`config.mk`:
```
export PLATFORM = asap7
export DESIGN_NAME = uart_rx_frame
export DESIGN_NICKNAME = d
export VERILOG_FILES = /design/src/rtl/uart_rx_frame.sv
export SDC_FILE = /design/constraint.sdc
export NUM_CORES = 1
export LEC_CHECK = 0
export ABC_AREA = 0
export BUFFER_PORTS_ARGS = -buffer_cell BUFx3_ASAP7_75t_R
export CAP_MARGIN = 10
export CORE_UTILIZATION = 43
export CORNER = BC
export CTS_CLUSTER_DIAMETER = 20
export CTS_CLUSTER_SIZE = 12
export DETAILED_ROUTE_END_ITERATION = 16
export PLACE_DENSITY = 0.69
export SETUP_SLACK_MARGIN = 2.0
export SLEW_MARGIN = 20
export SYNTH_ARGS = -nofsm -noshare
export SYNTH_HDL_FRONTEND = slang
export SYNTH_SLANG_ARGS = --single-unit
```
`constraint.sdc`:
```
# times in ps, capacitances in fF
create_clock -name SystemClock -period 250 [get_ports SystemClock]
set_input_delay 50 -clock SystemClock [delete_from_list [all_inputs] [get_ports SystemClock]]
set_output_delay 50 -clock SystemClock [all_outputs]
set_load 1 [all_outputs]
```
`src/rtl/uart_rx_frame.sv`:
```
`default_nettype none
// +--------------------------------------------------------------------------+
// | Module      : uart_rx_frame                                              |
// | Description : 8N1 UART receiver. Synchronises the serial line, finds the |
// |               start bit, samples start, data and stop bits at mid-bit,   |
// |               and presents each byte on a valid/ready holding register   |
// |               with framing-error and overrun pulses.                     |
// | Revision    : 1.0 - initial release                                      |
// +--------------------------------------------------------------------------+
module uart_rx_frame #(
  parameter int CLKS_PER_BIT = 868,
  parameter int DATA_BITS    = 8
) (
  input  logic                 SystemClock,
  input  logic                 ResetCounter,
  input  logic                 RxSerial,
  output logic [DATA_BITS-1:0] RxData,
  output logic                 RxValid,
  input  logic                 RxReady,
  output logic                 FrameError,
  output logic                 Overrun,
  output logic                 Busy
);

  localparam int c_CW = $clog2(CLKS_PER_BIT);
  localparam int c_BW = $clog2(DATA_BITS + 1);

  // Half-bit terminal count lands the start-bit sample near its centre; every
  // later sample is one full bit period after the previous one.
  localparam logic [c_CW-1:0] c_HALF_LAST = c_CW'(CLKS_PER_BIT / 2 - 1);
  localparam logic [c_CW-1:0] c_BIT_LAST  = c_CW'(CLKS_PER_BIT - 1);
  localparam logic [c_BW-1:0] c_DATA_LAST = c_BW'(DATA_BITS - 1);

  typedef enum logic [2:0] {
    S_IDLE  = 3'd0,
    S_START = 3'd1,
    S_DATA  = 3'd2,
    S_STOP  = 3'd3,
    S_BREAK = 3'd4
  } state_t;

  state_t                r_state, w_state_nxt;
  logic                  r_sync1, r_rx_s;
  logic [c_CW-1:0]       r_cnt, w_cnt_nxt;
  logic [c_BW-1:0]       r_bitcnt, w_bitcnt_nxt;
  logic [DATA_BITS-1:0]  r_shreg, w_shreg_nxt;
  logic                  r_deliver, w_deliver_nxt;
  logic                  r_ferr, w_ferr_nxt;

  // Two-flop synchroniser for the asynchronous line; idle level is high.
  always_ff @(posedge SystemClock or negedge ResetCounter) begin
    if (!ResetCounter) begin
      r_sync1 <= 1'b1;
      r_rx_s  <= 1'b1;
    end else begin
      r_sync1 <= RxSerial;
      r_rx_s  <= r_sync1;
    end
  end

  // Receiver state, counters, shift register and the one-cycle event strobes.
  always_ff @(posedge SystemClock or negedge ResetCounter) begin
    if (!ResetCounter) begin
      r_state   <= S_IDLE;
      r_cnt     <= '0;
      r_bitcnt  <= '0;
      r_shreg   <= '0;
      r_deliver <= 1'b0;
      r_ferr    <= 1'b0;
    end else begin
      r_state   <= w_state_nxt;
      r_cnt     <= w_cnt_nxt;
      r_bitcnt  <= w_bitcnt_nxt;
      r_shreg   <= w_shreg_nxt;
      r_deliver <= w_deliver_nxt;
      r_ferr    <= w_ferr_nxt;
    end
  end

  // Next-state logic: bit timing, sampling decisions and frame outcome.
  always_comb begin
    w_state_nxt   = r_state;
    w_cnt_nxt     = r_cnt;
    w_bitcnt_nxt  = r_bitcnt;
    w_shreg_nxt   = r_shreg;
    w_deliver_nxt = 1'b0;
    w_ferr_nxt    = 1'b0;
    case (r_state)
      S_IDLE: begin
        if (!r_rx_s) begin
          w_state_nxt = S_START;
          w_cnt_nxt   = '0;
        end
      end
      S_START: begin
        if (r_cnt == c_HALF_LAST) begin
          w_cnt_nxt = '0;
          if (!r_rx_s) begin
            w_state_nxt  = S_DATA;
            w_bitcnt_nxt = '0;
          end else begin
            // Line went back high before mid start bit: treat as noise.
            w_state_nxt = S_IDLE;
          end
        end else begin
          w_cnt_nxt = r_cnt + 1'b1;
        end
      end
      S_DATA: begin
        if (r_cnt == c_BIT_LAST) begin
          w_cnt_nxt    = '0;
          w_shreg_nxt  = {r_rx_s, r_shreg[DATA_BITS-1:1]};
          w_bitcnt_nxt = r_bitcnt + 1'b1;
          if (r_bitcnt == c_DATA_LAST) begin
            w_state_nxt = S_STOP;
          end
        end else begin
          w_cnt_nxt = r_cnt + 1'b1;
        end
      end
      S_STOP: begin
        if (r_cnt == c_BIT_LAST) begin
          w_cnt_nxt = '0;
          if (r_rx_s) begin
            w_deliver_nxt = 1'b1;
            w_state_nxt   = S_IDLE;
          end else begin
            w_ferr_nxt  = 1'b1;
            w_state_nxt = S_BREAK;
          end
        end else begin
          w_cnt_nxt = r_cnt + 1'b1;
        end
      end
      S_BREAK: begin
        // A line held low must return high before another frame can start.
        if (r_rx_s) begin
          w_state_nxt = S_IDLE;
        end
      end
      default: begin
        w_state_nxt = S_IDLE;
        w_cnt_nxt   = '0;
      end
    endcase
  end

  // Holding register: load on delivery, drop with overrun if still occupied.
  always_ff @(posedge SystemClock or negedge ResetCounter) begin
    if (!ResetCounter) begin
      RxData  <= '0;
      RxValid <= 1'b0;
      Overrun <= 1'b0;
    end else begin
      Overrun <= 1'b0;
      if (r_deliver) begin
        if (!RxValid || RxReady) begin
          RxData  <= r_shreg;
          RxValid <= 1'b1;
        end else begin
          Overrun <= 1'b1;
        end
      end else if (RxValid && RxReady) begin
        RxValid <= 1'b0;
      end
    end
  end

  assign FrameError = r_ferr;
  assign Busy       = (r_state != S_IDLE);

endmodule
`default_nettype wire
```
==> impl_metrics.json <==
{
  "status": "complete, no violations",
  "fp.dieH_um": 10.1,
  "gp_routability_congestion": 0.515,
  "clock-sinks": 39,
  "hold_viol": 0,
  "synth.distinct_cells": 31,
  "m3_length_um": 206,
  "core_area_um2": 63.0,
  "die_area_um2": 102,
  "area.growth.synth_to_final_pct": 17.9,
  "yosysWarnings": 1,
  "reg2reg_depth": 5,
  "cts_tree": "done",
  "initial_core_util_pct": 45.0,
  "min_period_ps": 206,
  "wl_m4_um": 25,
  "drv_slew": 0,
  "clkSlewWorstSetupHoldPaths_ps": 28,
  "ir_worst_vdd_mv": 2.22,
  "post_drt_wl_per_cell_um": 1.37,
  "r2r-start": "r_cnt[4]$_DFFE_PN0P_",
  "clock_latency_ps": 40,
  "wirelength_m2_um": 168,
  "grt_overflow_total": 0,
  "die_w_um": 10.1,
  "hold_buffers": 0,
  "wirelength_um": 413,
  "leakagePower_nw": 16.5,
  "syn_avg_cell_area_um2": 0.151,
  "grt_use_total_pct": 5.43,
  "maxCapViolCount": 0,
  "hold_path_class": "input port to register",
  "grt_pass1_wl_um": 723,
  "grt_max_degree": 40,
  "place_area_um2": 32.6,
  "port-buffer-count": 15,
  "synth-seq-area-share_pct": 52.2,
  "cts_resized": 0,
  "worst_ep_arrival_time_ps": 233,
  "tightest_slew_ps": 93.2,
  "viasPerCell": 5.95,
  "clock_path_buffers": 2,
  "nNetsFinal": 246,
  "setup_viol": 0,
  "rsz0062_at_grt": "no",
  "ios": 16,
  "design_area_um2": 33.4,
  "finalCritPeriodShare_pct": 82.3,
  "r2r_slack_ps": 44,
  "cts_buffers": 5,
  "synth-seq-cells": 39,
  "dp.final_hpwl_um": 301,
  "syn_inst": 187,
  "drt-pass1-iter-count": 3,
  "timing.rr.end": "r_shreg[7]$_DFFE_PN0P_",
  "relSlewSlack_pct": 70.9,
  "startpoint_type": "register",
  "rows": 29,
  "timing.fmax_ghz": 4.86,
  "drive_above_1_share_pct": 27.6,
  "skew_ps": 3.74,
  "cp_max_fo": 10,
  "vias": 1792,
  "critPathRequiredTime_ps": 277,
  "drt_iter0_drc": 47,
  "post_cts.repair.setup_buffers": 0,
  "finalSetupTns_ps": 0,
  "cts_htree_levels": 2,
  "endpoint": "r_shreg[7]$_DFFE_PN0P_",
  "clockRootBuffer": "BUFx2",
  "synth_area_um2": 28.3,
  "worstSetupPathType": "register to register",
  "startpoint": "r_cnt[4]$_DFFE_PN0P_",
  "diodes": 0,
  "ant_nets": 0,
  "grt_pass1_vias": 1706,
  "drc": 0,
  "power_density_mw_per_mm2": 8740,
  "end_kind": "register"
}
placed cells by master (no fill, tap or decap), types with 2 or more instances in the layout:
cell and instances:
INVx1 31, BUFx2 5, OR4x1 5, DFFASRHQNx1 39, OR3x1 10, AND3x1 12
TIEHIx1 39, AO221x1 4, AND2x4 3, NOR2x1 2, OR3x2 2, AOI21x1 8
AO32x1 3, NAND2x1 12, OAI21x1 5, OA21x2 13, AND2x2 10, AO21x1 4
XNOR2x2 3, BUFx3 15, AND3x2 5
area by class of cell:
cell class                 instances  area (µm²)
timing repair buffer              15        1.31
clock buffer                       6       0.598
clock inverter                     2       0.175
multi-input combinational        111        11.8
tie                               39        1.71
sequential                        39        14.8
tap                               58        1.69
inverter                          31        1.36
fill                             343        29.6
kinds of logic after synthesis:
group                     Yosys count  synth area share (%)
xor gates and xnor gates            4                  2.26
DFF                                39                  52.2
and+or+nand+nor                    66                  22.2
buffers and inverters              36                  6.12
AOI/OAI and AO/OA                  41                  17.1
other                               1                 0.154
stage by stage:
stage | setup WS (ps) | hold slack [ps] | power (W) | utilization (%) | std cells
4_1_cts | 44.1 | 4.13 | 0.000295 | 53.0 | 301
3_5_place_dp | 49.1 | 31.8 | 0.000154 | 51.8 | 293
6_report | 44.1 | 5.32 | 0.000292 | 53.0 | 301
2_1_floorplan | 60.8 | 24.2 | 0.000147 | - | 225
3_3_place_gp | 51.1 | 31.2 | 0.000154 | 51.8 | 293
5_1_grt | 38.4 | 2.36 | 0.000303 | 53.0 | 301
worst max-delay path: stages, from the launching register on:
cell,delay [ps]
DFFASRHQNx1,57
INVx1,14
OR3x1,32
OR4x1,56
NAND2x1,16
OA21x2,17
power by group:
part,leakage (nW),internal [W],switching [W]
Clock,0.576,0.0000600,0.0000826
Combinational,11.9,0.00000211,0.0000113
Sequential,4.01,0.000135,0.000000682
Total,16.5,0.000197,0.0000946
worst min-delay path by stage:
stage                      startpoint                end  slack, ps  cells past startpoint
finish                       RxSerial  r_sync1$_DFF_PN1_          5                      1
global route                 RxSerial  r_sync1$_DFF_PN1_          2                      1
CTS                          RxSerial  r_sync1$_DFF_PN1_          4                      1
detailed placement  r_sync1$_DFF_PN1_   r_rx_s$_DFF_PN1_         32                      1
global placement    r_sync1$_DFF_PN1_   r_rx_s$_DFF_PN1_         31                      1
floorplan                ResetCounter   r_rx_s$_DFF_PN1_         24                      0
state kept, by name, summed over array words and instances (netlist names):
register and cells:
r_rx_s 1, r_state 3, r_deliver 1, RxValid 1, FrameError 1, r_shreg 8
r_cnt 10, r_bitcnt 4, Overrun 1, r_sync1 1, RxData 8
cell usage after synthesis:
cell,count,area share [%]
DFFASRHQNx1,39,52
INVx1,31,4.8
OA21x2,13,4.7
AND3x1,12,3.7
NAND2x1,12,3.7
AND2x2,10,3.1
OR3x1,10,3.1
AOI21x1,8,3.3
AND3x2,5,1.8
OAI21x1,5,2.1
OR4x1,5,1.8
AO21x1,4,1.2
AO221x1,4,2.1
BUFx2,4,1.0
AND2x4,3,1.5
AO32x1,3,1.2
XNOR2x2,3,1.7
NOR2x1,2,0.62
OR3x2,2,0.72
AND4x1,1,0.36
AO211x2,1,0.82
BUFx3,1,0.31
NOR3x1,1,0.57
OA211x2,1,0.41
OA22x2,1,0.51
OA31x2,1,0.77
OR2x2,1,0.31
OR3x4,1,0.46
OR4x2,1,0.41
TIEHIx1,1,0.15
XOR2x2,1,0.57
routing by layer:
metal,global-route usage [%],up-vias,share of wire [%]
M4,1.91,15,6.1
M7,0,-,0
M1,-,698,-
M2,11.7,1003,41
M3,11.0,76,50
M5,1.90,0,3.1
M6,0,0,0
Note: power is estimated with default switching activity, not from simulation.
